<file path="src/rtl/kb_arb_pkg.sv">
// Shared types and constants for the keyboard / CPU data-memory write arbiter.
//   KB_BREAK, KB_EXT  : PS/2 set-2 prefix bytes (release, extended)
//   kb_dec_state_t    : scan-byte decoder states
//   kb_word_t         : 32-bit key word written to memory
package kb_arb_pkg;

  localparam int unsigned KB_WORD_W = 32;
  localparam int unsigned KB_CODE_W = 8;

  localparam logic [KB_CODE_W-1:0] KB_BREAK = 8'hF0;
  localparam logic [KB_CODE_W-1:0] KB_EXT   = 8'hE0;

  typedef logic [KB_WORD_W-1:0] kb_word_t;

  typedef enum logic [1:0] {
    S_NORMAL,
    S_EXT,
    S_BREAK
  } kb_dec_state_t;

  // Key word layout: bit 8 flags an E0-prefixed code, bits 7:0 carry the code.
  function automatic kb_word_t kb_make_word(input logic ext, input logic [KB_CODE_W-1:0] code);
    return {23'b0, ext, code};
  endfunction

endpackage

</file>
<file path="src/rtl/kb_fifo.sv">
// Synchronous key-event FIFO.
//   clk, rst (async, active-low)
//   push, push_data : enqueue request and word
//   pop             : dequeue request (ignored when empty)
//   full, empty     : status (combinational from pointers)
//   head            : word at the read pointer
// A push into a full FIFO is accepted only when a pop happens in the same cycle.
module kb_fifo
  import kb_arb_pkg::*;
#(
  parameter int unsigned DEPTH = 4
) (
  input  logic                 clk,
  input  logic                 rst,
  input  logic                 push,
  input  logic [KB_WORD_W-1:0] push_data,
  input  logic                 pop,
  output logic                 full,
  output logic                 empty,
  output logic [KB_WORD_W-1:0] head
);

  localparam int unsigned AW = (DEPTH > 1) ? $clog2(DEPTH) : 1;

  // Pointers carry one extra MSB so full and empty are distinguishable.
  logic [AW:0]          wr_ptr;
  logic [AW:0]          rd_ptr;
  logic [KB_WORD_W-1:0] mem [DEPTH];
  logic                 do_push;
  logic                 do_pop;

  assign empty   = (wr_ptr == rd_ptr);
  assign full    = (wr_ptr[AW] != rd_ptr[AW]) && (wr_ptr[AW-1:0] == rd_ptr[AW-1:0]);
  assign do_pop  = pop & ~empty;
  assign do_push = push & (~full | do_pop);
  assign head    = mem[rd_ptr[AW-1:0]];

  // Pointer update.
  always_ff @(posedge clk or negedge rst) begin
    if (!rst) begin
      wr_ptr <= '0;
      rd_ptr <= '0;
    end else begin
      if (do_push) wr_ptr <= wr_ptr + (AW+1)'(1);
      if (do_pop)  rd_ptr <= rd_ptr + (AW+1)'(1);
    end
  end

  // Storage needs no reset; only entries between the pointers are ever read out.
  always_ff @(posedge clk) begin
    if (do_push) mem[wr_ptr[AW-1:0]] <= push_data;
  end

endmodule

</file>
<file path="src/rtl/kb_mem_arbiter.sv">
// Keyboard event buffer and data-memory write-port arbiter.
// Scan bytes from the PS/2 receiver are turned into key words, queued, and
// written to KB_ADDR whenever the CPU is not storing; a starvation counter
// forces a keyboard slot after STARVE_LIMIT lost cycles.
// Optional build macro KB_ARB_BREAK_FILTER_EN: when defined, a decoder drops
// break sequences and tags E0-prefixed codes; when undefined every byte is
// queued raw.
// Ports:
//   clk, rst (async, active-low)
//   key_code, key_valid             : scan byte strobe from PS/2 receiver
//   cpu_we, cpu_addr, cpu_wdata     : CPU store request
//   cpu_stall                       : CPU store refused this cycle (comb)
//   mem_we, mem_addr, mem_wdata     : data-memory write port (comb)
//   key_ready                       : pulse, key word committed last cycle
//   ovf_clr, overflow               : sticky dropped-event flag and its clear
module kb_mem_arbiter
  import kb_arb_pkg::*;
#(
  parameter int unsigned FIFO_DEPTH   = 4,
  parameter logic [31:0] KB_ADDR      = 32'h0000_0000,
  parameter int unsigned STARVE_LIMIT = 8
) (
  input  logic        clk,
  input  logic        rst,
  input  logic [7:0]  key_code,
  input  logic        key_valid,
  input  logic        cpu_we,
  input  logic [31:0] cpu_addr,
  input  logic [31:0] cpu_wdata,
  output logic        cpu_stall,
  output logic        mem_we,
  output logic [31:0] mem_addr,
  output logic [31:0] mem_wdata,
  output logic        key_ready,
  input  logic        ovf_clr,
  output logic        overflow
);

  localparam int unsigned SW = (STARVE_LIMIT > 0) ? $clog2(STARVE_LIMIT + 1) : 1;

  logic                 push_c;
  logic [KB_WORD_W-1:0] push_word;
  logic                 fifo_full;
  logic                 fifo_empty;
  logic [KB_WORD_W-1:0] fifo_head;
  logic                 kb_grant;
  logic                 drop_c;
  logic [SW-1:0]        starve_cnt;

`ifdef KB_ARB_BREAK_FILTER_EN
  kb_dec_state_t dec_state;
  kb_dec_state_t dec_state_nxt;

  // Decoder state register.
  always_ff @(posedge clk or negedge rst) begin
    if (!rst) dec_state <= S_NORMAL;
    else      dec_state <= dec_state_nxt;
  end

  // Prefix bytes only steer the decoder; the byte after F0 is a release and is dropped.
  always_comb begin
    dec_state_nxt = dec_state;
    push_c        = 1'b0;
    push_word     = kb_make_word(1'b0, key_code);
    if (key_valid) begin
      case (dec_state)
        S_NORMAL: begin
          if (key_code == KB_BREAK)    dec_state_nxt = S_BREAK;
          else if (key_code == KB_EXT) dec_state_nxt = S_EXT;
          else                         push_c        = 1'b1;
        end
        S_EXT: begin
          if (key_code == KB_BREAK) begin
            dec_state_nxt = S_BREAK;
          end else begin
            push_c        = 1'b1;
            push_word     = kb_make_word(1'b1, key_code);
            dec_state_nxt = S_NORMAL;
          end
        end
        S_BREAK:  dec_state_nxt = S_NORMAL;
        default:  dec_state_nxt = S_NORMAL;
      endcase
    end
  end
`else
  // No decoding: every received byte becomes a key word.
  assign push_c    = key_valid;
  assign push_word = {24'b0, key_code};
`endif

  kb_fifo #(
    .DEPTH (FIFO_DEPTH)
  ) u_fifo (
    .clk       (clk),
    .rst       (rst),
    .push      (push_c),
    .push_data (push_word),
    .pop       (kb_grant),
    .full      (fifo_full),
    .empty     (fifo_empty),
    .head      (fifo_head)
  );

  // CPU wins unless idle or the keyboard has waited STARVE_LIMIT cycles.
  assign kb_grant = ~fifo_empty & (~cpu_we | (starve_cnt == SW'(STARVE_LIMIT)));
  assign drop_c   = push_c & fifo_full & ~kb_grant;

  // Write-port mux.
  always_comb begin
    mem_we    = cpu_we;
    mem_addr  = cpu_addr;
    mem_wdata = cpu_wdata;
    cpu_stall = 1'b0;
    if (kb_grant) begin
      mem_we    = 1'b1;
      mem_addr  = KB_ADDR;
      mem_wdata = fifo_head;
      cpu_stall = cpu_we;
    end
  end

  // Starvation counter, commit pulse and sticky overflow (a drop beats a clear).
  always_ff @(posedge clk or negedge rst) begin
    if (!rst) begin
      starve_cnt <= '0;
      key_ready  <= 1'b0;
      overflow   <= 1'b0;
    end else begin
      key_ready <= kb_grant;
      if (fifo_empty || kb_grant)
        starve_cnt <= '0;
      else if (cpu_we && (starve_cnt != SW'(STARVE_LIMIT)))
        starve_cnt <= starve_cnt + SW'(1);
      if (drop_c)       overflow <= 1'b1;
      else if (ovf_clr) overflow <= 1'b0;
    end
  end

endmodule

</file>
<file path="config.mk">
export PLATFORM = ihp-sg13g2
export DESIGN_NAME = kb_mem_arbiter
export DESIGN_NICKNAME = d
export VERILOG_FILES = /design/src/rtl/kb_arb_pkg.sv /design/src/rtl/kb_fifo.sv /design/src/rtl/kb_mem_arbiter.sv
export SDC_FILE = /design/constraint.sdc
export NUM_CORES = 1
export LEC_CHECK = 0
export ABC_CLOCK_PERIOD_IN_PS = 1800
export BUFFER_PORTS_ARGS = -buffer_cell sg13g2_buf_2
export CORE_UTILIZATION = 54
export DETAILED_ROUTE_END_ITERATION = 12
export PLACE_DENSITY_LB_ADDON = 0.05
export SLEW_MARGIN = 20
export SYNTH_ARGS = -nofsm -noshare
export SYNTH_HDL_FRONTEND = slang
export SYNTH_HIERARCHICAL = 1
export SYNTH_SLANG_ARGS = --single-unit
</file>
<file path="constraint.sdc">
create_clock -name clk -period 1.8 [get_ports clk]
set_clock_uncertainty 0.1 [all_clocks]
set_input_delay 0.09 -clock clk [delete_from_list [all_inputs] [get_ports clk]]
set_output_delay 0.09 -clock clk [all_outputs]
set_load 0.02 [all_outputs]
</file>
# Yosys cells after proc, flatten, opt, wreduce, memory -nomap -nowiden
# Memories as Yosys holds them, arrays and structs flattened.
# Index checks and enable logic that the tools add are counted.
# op_classes
bitwise	11
add_sub_neg	3
reduce_logical	5
muxes	10
n_eq_ne	5
# op_table
operator	count
$mux 32	2
$mux 4	2
$add 3x1->3 const B	2
$mux 1	6
$and 1x1->1	5
$add 4x1->4 const B	1
$eq 4x4->1 const B	1
$ne 4x4->1 const B	1
$not 1->1	4
$reduce_bool 2->1	2
$eq 3x3->1	1
$eq 2x2->1	1
$logic_and 1x1->1	2
$or 1x1->1	2
$logic_or 1x1->1	1
$ne 1x1->1	1
# word_totals
input_bits	77
mem_count	1
elab_cells	40
mem_bits_rw	32
out_inout_bits	68
reg_bits	12
# mem_list
memory	words	width	read_ports	rd_clocked_by_memory_dff	write_ports	line_no	source
u_fifo.mem	4	8	1	0	1	kb_fifo.sv:28	logic [KB_WORD_W-1:0] mem [DEPTH];

# Depth between registers and ports, before layout
# Gate-level depths: netlist (run 1).
# depth
depth_word	8
depth_mapped	14
ltp_nobuf	8

# Modules after synthesis
# Netlist (run 1), hierarchy kept.
# modules_own_cells
mod	n_inst	cells_each	area_per_inst_um2	seq_area_each_um2
kb_fifo	1	346	11189.4	6564.5
kb_mem_arbiter	1	99	1551.3	293.9

# Worst setup path before layout (run 1)
# No wires, ideal clock.
# synth_path
kind	register to register
start	register u_fifo.rd_ptr[0]
end	memory u_fifo/mem[3][22] (netlist bit)
t_arrival_ps	1581
setup_ps	122
synth_period_minus_slack_ps	1803
stages_incl_launch_ff	15
setup_slack_ps	-3
cell_sequence	dfrbpq_1 buf_16 xnor2_1 nand3b_1 inv_1 a21oi_2 buf_8 buf_8 inv_1 nand4_1 buf_4 and4_1 buf_8 buf_16 mux2_1
# synth_via
elab_chain_cells	8
elab_cells_between_ends	11
cone_classes	eq/ne: 2; mux: 2; bitwise: 6; reduce/logical: 1
# synth_lines
element	line_no	source
start, declared	kb_fifo.sv:27	logic [AW:0] rd_ptr;
start signal, assigned	kb_fifo.sv:45	if (do_pop) rd_ptr <= rd_ptr + (AW+1)'(1);
$eq 3x3->1	kb_fifo.sv:32	assign empty = (wr_ptr == rd_ptr);
via fifo_empty	kb_mem_arbiter.sv:44	logic fifo_empty;
$not 1->1	kb_mem_arbiter.sv:106	assign kb_grant = ~fifo_empty & (~cpu_we | (starve_cnt == SW'(STARVE_LIMIT)));
$and 1x1->1	kb_mem_arbiter.sv:106	
via kb_grant	kb_mem_arbiter.sv:46	logic kb_grant;
$and 1x1->1	kb_fifo.sv:34	assign do_pop = pop & ~empty;
$or 1x1->1	kb_fifo.sv:35	assign do_push = push & (~full | do_pop);
$and 1x1->1	kb_fifo.sv:35	
$mux 1	kb_fifo.sv:51	if (do_push) mem[wr_ptr[AW-1:0]] <= push_data;
$mux 1 (not written as such)	kb_fifo.sv:51	
end, declared	kb_fifo.sv:28	
# The timed path passes the listed nets, and every way through them passes these cells.

# Final worst setup path (run 1)
# layout_path
start	register u_fifo.rd_ptr[0]
end	output mem_addr[7]
# layout_via
elab_chain_cells	4
# layout_lines
element	line_no	source
$eq 3x3->1	kb_fifo.sv:32	
via fifo_empty	kb_mem_arbiter.sv:44	
$not 1->1	kb_mem_arbiter.sv:106	
$and 1x1->1	kb_mem_arbiter.sv:106	
$mux 32	kb_mem_arbiter.sv:115	if (kb_grant) begin
end, declared	kb_mem_arbiter.sv:32	output logic [31:0] mem_addr,
# The timed path passes the listed nets, and every way through them passes these cells.

==> results of run 1 <==
-- metal layers --
metal | track usage (%) | vias up
Metal1 | - | 2485
Metal2 | 23.4 | 1911
Metal3 | 12.8 | 38
Metal4 | 0 | 0
Metal5 | 0 | -
-- final timing paths --
check,cells past startpoint,slack (ns),end,start
min,2,0.19,starve_cnt[3],rst
max,10,0.08,mem_addr[7],u_fifo/rd_ptr[0]
min in group clk,1,0.19,u_fifo/rd_ptr[2],u_fifo/rd_ptr[2]
max in group asynchronous,3,1.10,u_fifo/wr_ptr[2],rst
min reg2reg,1,0.19,u_fifo/rd_ptr[2],u_fifo/rd_ptr[2]
max reg2reg,12,0.08,u_fifo/mem[3][23],u_fifo/rd_ptr[2]
-- worst max-delay path: stages (launching register included) --
cell      delay, ns
dfrbpq_1       0.20
xnor2_1        0.15
nand3b_1       0.16
inv_2          0.07
a21oi_2        0.05
buf_8          0.10
buf_4          0.11
buf_8          0.09
buf_4          0.09
nor2b_2        0.05
buf_2          0.11
-- power groups by stage --
stage	logic [mW]	clock network, mW	registers (mW)
global placement	4.93	0	6.93
CTS	5.21	3.80	6.97
floorplan	4.15	0	6.74
finish	5.32	3.75	6.94
detailed placement	5.00	0	6.99
global route	5.70	3.95	7.08
-- layout make-up --
type / count / area (sq um) / area share (%)
Clock inverter: 12 / 65.3 / 0.373
Tie cell: 224 / 1630 / 9.27
Multi-Input combinational cell: 266 / 4900 / 28.0
Clock buffer: 49 / 1500 / 8.58
Sequential cell: 140 / 6860 / 39.1
Inverter: 4 / 23.6 / 0.135
Timing Repair Buffer: 221 / 2550 / 14.5
-- metrics by stage --
stage,area (sq um),cells
global route,17500,916
finish,17500,916
CTS,17400,913
floorplan,14400,667
global placement,15500,836
detailed placement,15500,836
-- sequential cells by signal, indices dropped and copies added (netlist names) --
| name | cells |
|---|---|
| u_fifo/mem | 128 |
| starve_cnt | 4 |
| u_fifo/wr_ptr | 3 |
| key_ready | 1 |
| overflow | 1 |
| u_fifo/rd_ptr | 3 |
-- cell families after synthesis --
group                     count (synthesis)
buffers and inverters                    37
and+or+nand+nor                          59
xor gates and xnor gates                 11
AOI/OAI and AO/OA                         4
DFF                                     140
other                                     2
muxes                                   192
-- placed cells by master (no fill, tap or decap), types with 17 or more instances in the layout --
master,count
mux2_1,160
buf_2,153
dfrbpq_1,138
tiehi,128
tielo,96
buf_8,46
mux4_1,32
nor2b_1,29
buf_16,21
buf_4,20
buf_1,17
-- timing repair --
item | CTS | global route
hold buffers | 13 | 0
gates resized for setup | 28 | 24
gates cloned | 0 | 0
setup endpoints to repair | 52 | 100
endpoints found under the hold margin | 44 | 0
pin swaps | 3 | 4
setup buffers | 3 | 3
==> metrics.md, run 1 <==
| Metric | Value |
|---|---|
| Worst EP arrival | `1.53 ns` |
| Multiplexer share of the synthesized area | `32.4%` |
| Routed wire per std cell | `25.1 microns` |
| Synth area leader | `dfrbpq_1` |
| Yosys Warn Count | `4` |
| Syn avg cell area | `28.6 sq um` |
| Logic pwr share | `33.2%` |
| Simple-gate portion of the synthesized area | `4.43%` |
| Ranking of synthesized cells by area | `dfrbpq_1, mux2_1, mux4_1` |
| Pleak | `508 nW` |
| Slew Viols, Final | `0` |
| Min cycle time layout | `1.72 ns` |
| Pins over their fanout limit | `1` |
| Area of the core | `23200 sq um` |
| NetSw | `3.74 mW` |
| Clock latency at the later pin of the worst-skew pair | `0.37 ns` |
| Power density over the cells | `913 nW/um^2` |
| Switching Share | `23.4%` |
| Reg power frac | `43.4%` |
| Highest clock rate | `0.581 GHz` |
| Routed Antenna Nets | `0` |
| Setup ws final | `0.0775 ns` |
| Drt initial violations | `140` |
| Final setup violation count | `0` |
| Compound-Gate Fraction of Synth Area | `0.328%` |
| First-pass DRT Iterations | `4` |
| Post-synth top cells | `mux2_1, dfrbpq_1, nor2b_1` |
| Tcrit/Tclk final | `95.7%` |
| ANT cells | `0` |
| Via/cell ratio | `4.84` |
| Worst setup path class | `flip-flop to primary output` |
| VDD IR-drop max | `0.0101 V` |
| Residual DRC count | `0` |
| Largest net degree at the start of global routing | `17` |
| Die Wd | `189 microns` |
| Clock Sinks | `140` |
| Tot GR Track Use | `8.74%` |
| IO Pins | `145` |
| Predominant post-synthesis flop cell | `dfrbpq_1` |
| Synth Cell Area | `12700 sq um` |
| First-pass GRT wire length | `35100 microns` |
| Clock transition at path regs | `0.03 ns` |
| GPL Wtd Cong | `0.640` |
| N_taps | `0` |
| Sum of routed wire segments on Metal2 | `13300 microns` |
| Post-Route Setup TNS | `0 ns` |
| Most frequent cell after synthesis | `mux2_1` |
| Nets | `983` |
| Post-Route Utilization | `75.7%` |
| Vias in the first global route | `4919` |
| Worst EP required | `1.61 ns` |
| Synth top area share | `53.8%` |
| CP Capture Type | `primary output` |
| Worst hold slack | `0.190 ns` |
| Share of layout cells above drive strength 1 | `27.3%` |
| H-tree Lvls | `5` |
| Hpwl dp | `17400 microns` |
| Metal3 WL | `9380 microns` |
| Routed wl Metal4 | `240 microns` |
| Die ar. | `35600 sq um` |
| Num CTS Buffers | `49` |
| Core Rows | `40` |
| Initial Utilization | `55.0%` |
| Area grow syn2layout | `37.6%` |
| Clock buffer depth | `3` |
| Failing checks | `max-fanout violations` |
| Critical Path Source Type | `flip-flop` |
| Power share of the clock group | `23.4%` |
| Post-place setup slack | `0.0103 ns` |
| Status | `finished, violations left` |
| Critical Path Fanout Max | `8` |
| Internal | `12.3 mW` |
| Via count | `4434` |
| XOR/XNOR Fraction of Synth Area | `1.25%` |
| Max Cap Viol | `0` |
| Highest routed layer | `Metal4` |
| Total power | `16.0 mW` |
| Aggregate routed wire length | `23000 microns` |
| Die Height | `189 microns` |
| Antenna violations before repair | `0` |
| Gr ovfl total | `0` |
| Root Buffer Master | `buf_8` |
| IO buf count | `144` |
| Main combinational cell family by area after synthesis | `multiplexers` |
| Cells after Synth | `445` |
| Relative slew slack | `90.4%` |
| Hold Fails Final Rpt | `0` |
| Worst-Margin Slew | `0.241 ns` |
| Sequential-to-total area share from yosys stat | `53.8%` |
| # fillers | `915` |
| Synth Register Bits | `140` |
| Hold WC Path Type | `input port to asynchronous set/reset pin` |
| Synth cell types | `30` |
| TritonCTS clock tree | `done` |
No activity file was read; power rests on OpenSTA's default activity.
==> inputs of run 2 (changes only) <==
CORE_UTILIZATION = 35   (was 54)
SYNTH_HIERARCHICAL = default   (was 1)
==> metrics.md, run 2 <==
| Metric | Value |
|---|---|
| Clock transition at path regs | `0.05 ns` |
| Routed wire per std cell | `26.3 microns` |
| First-pass GRT wire length | `16400 microns` |
| Synth top area share | `49.6%` |
| Synth area leader | `dfrbpq_1` |
| H-tree Lvls | `3` |
| Synth Register Bits | `44` |
| RSZ-0062 raised after global routing | `false` |
| IO Pins | `145` |
| Min cycle time layout | `1.62 ns` |
| Final setup violation count | `0` |
| Clock buffer depth | `2` |
| Drt initial violations | `52` |
| Worst EP required | `1.61 ns` |
| Via count | `2044` |
| Pleak | `409 nW` |
| Simple-gate portion of the synthesized area | `16.7%` |
| Hold Fails Final Rpt | `0` |
| Total power | `4.59 mW` |
| VDD IR-drop max | `0.00740 V` |
| Main combinational cell family by area after synthesis | `multiplexers` |
| Most frequent cells in the layout | `buf_2, and2_1, dfrbpq_1` |
| Worst EP arrival | `1.43 ns` |
| Reg2reg start | `u_fifo.wr_ptr[0]` |
| Share of layout cells above drive strength 1 | `38.9%` |
| Synth cell types | `28` |
| Synth Cell Area | `4350 sq um` |
| Syn avg cell area | `20.6 sq um` |
| Initial Utilization | `35.8%` |
| Worst-Margin Slew | `0.356 ns` |
| Crit-path max cell delay | `0.27 ns` |
| TritonCTS clock tree | `done` |
| R2R Path End | `overflow` |
| Status | `complete, no violations` |
| GPL Wtd Cong | `0.628` |
| Pins over their fanout limit | `0` |
| Tcrit/Tclk final | `89.9%` |
| Max Cap Viol | `0` |
| IO buf count | `144` |
| Critical Path Fanout Max | `8` |
| CP Capture Type | `primary output` |
| Post-Route Setup TNS | `0 ns` |
| Most used cell, CP | `buf_2` |
| Relative slew slack | `85.8%` |
| Nets | `494` |
| Worst hold slack | `0.0142 ns` |
| Antenna violations before repair | `0` |
| Most frequent cell after synthesis | `and2_1` |
| Highest clock rate | `0.618 GHz` |
| Die ar. | `21400 sq um` |
| Post-synth top cells | `and2_1, dfrbpq_1, mux2_1` |
| Slew Viols, Final | `0` |
| Hpwl dp | `9170 microns` |
| Predominant post-synthesis flop cell | `dfrbpq_1` |
| Hold WC Path Type | `input port to asynchronous set/reset pin` |
| Dpl cells | `395` |
| Area of the core | `12200 sq um` |
| CP Depth | `7` |
| Core Rows | `29` |
| Yosys Warn Count | `1` |
| Sequential-to-total area share from yosys stat | `49.6%` |
| CP top delay family | `buffers and inverters` |
| Root Buffer Master | `buf_4` |
| Worst setup path class | `flip-flop to primary output` |
| Num CTS Buffers | `9` |
| Aggregate routed wire length | `11000 microns` |
| Die Wd | `146 microns` |
| Power density over the cells | `736 nW/um^2` |
| Routed Antenna Nets | `0` |
| Critical Path Slowest Stage Cell | `dfrbpq_1` |
| Gr ovfl total | `0` |
| Clock Sinks | `44` |
| Layout Cells excl Fill | `419` |
| N_taps | `0` |
| R2R depth | `5` |
| Most common cell after layout, fill and taps aside | `buf_2` |
| Multiplexer share of the synthesized area | `23.7%` |
| # fillers | `706` |
| Critical Path Source Type | `flip-flop` |
| Area grow syn2layout | `43.5%` |
| Largest net degree at the start of global routing | `9` |
| ANT cells | `0` |
| Compound-Gate Fraction of Synth Area | `2.09%` |
| Vias in the first global route | `2275` |
| Flip-flop count of the largest register after layout | `32` |
| Worst-path cell chain | `xnor2_1, nand3b_1, nand2_2, buf_1, buf_2, and2_1, buf_2` |
| CP Buf/Inv Count | `3` |
| Via/cell ratio | `4.88` |
| Ranking of synthesized cells by area | `dfrbpq_1, mux2_1, and2_1` |
| FF-to-FF setup slack | `0.41 ns` |
| Residual DRC count | `0` |
| Cells after Synth | `211` |
| Setup bufs post-CTS | `0` |
| First-pass DRT Iterations | `4` |
| Clock latency at the later pin of the worst-skew pair | `0.22 ns` |
| XOR/XNOR Fraction of Synth Area | `3.67%` |
| Die Height | `146 microns` |
| Tot GR Track Use | `7.00%` |
[run 2: per-stage QoR]
| stage | util [%] | setup WS [ns] | cell area [sq um] |
|---|---|---|---|
| floorplan | - | 0.612 | 4570 |
| global placement | 48.5 | 0.357 | 5890 |
| detailed placement | 48.5 | 0.300 | 5890 |
| CTS | 51.2 | 0.0422 | 6230 |
| global route | 51.3 | 0.0176 | 6230 |
| finish | 51.3 | 0.181 | 6230 |
[run 2: worst register-to-register path: stages, from the launching register on]
cell and delay, ns:
dfrbpq_1 0.27, xnor2_1 0.16, and3_1 0.20, nand3_1 0.11
o21ai_1 0.06, dlygate4sd3_1 0.38
[run 2: logic make-up after synthesis]
kind of cell           after synthesis
XOR/XNOR                            11
AND/OR/NAND/NOR                     80
buffers and inverters               18
flip-flops                          44
multiplexers                        48
other                                1
AO/OA/AOI/OAI                        9
[run 2: routing by layer]
metal / routed length [microns] / up-vias / track usage, % / share of wire (%)
Metal5: 0 / - / 0 / 0
Metal3: 4370 / 10 / 10.5 / 40
Metal2: 6630 / 894 / 18.5 / 60
Metal1: - / 1140 / - / -
Metal4: 32 / 0 / 0 / 0.29
[run 2: worst max-delay path by stage]
stage                startpoint          endpoint
4_1_cts        u_fifo.rd_ptr[1]     mem_wdata[13]
3_3_place_gp   u_fifo.rd_ptr[1]  u_fifo.mem[2][5]
5_1_grt        u_fifo.wr_ptr[0]       mem_addr[8]
3_5_place_dp   u_fifo.rd_ptr[1]     mem_wdata[13]
6_report       u_fifo.wr_ptr[0]     mem_wdata[15]
2_1_floorplan  u_fifo.rd_ptr[0]      mem_wdata[1]
[run 2: report_power, final]
part           internal [mW]  switching (mW)
clock                  0.191           0.221
combinational           1.09           0.914
sequential              1.98           0.201
[run 2: layout make-up]
class / count / area, sq um / area share, %
tie cells: 32 / 232 / 3.73
repair buffers: 177 / 1650 / 26.5
inverters: 5 / 29.0 / 0.466
multi-input cells: 148 / 2010 / 32.2
clock inverters: 4 / 21.8 / 0.349
flip-flops and latches: 44 / 2160 / 34.6
clock buffers: 9 / 131 / 2.10
[run 2: what timing repair did]
action,4_1_cts,5_1_grt
endpoints found under the setup margin,0,20
gates resized for setup,0,5
hold buffers,11,0
endpoints found under the hold margin,34,0
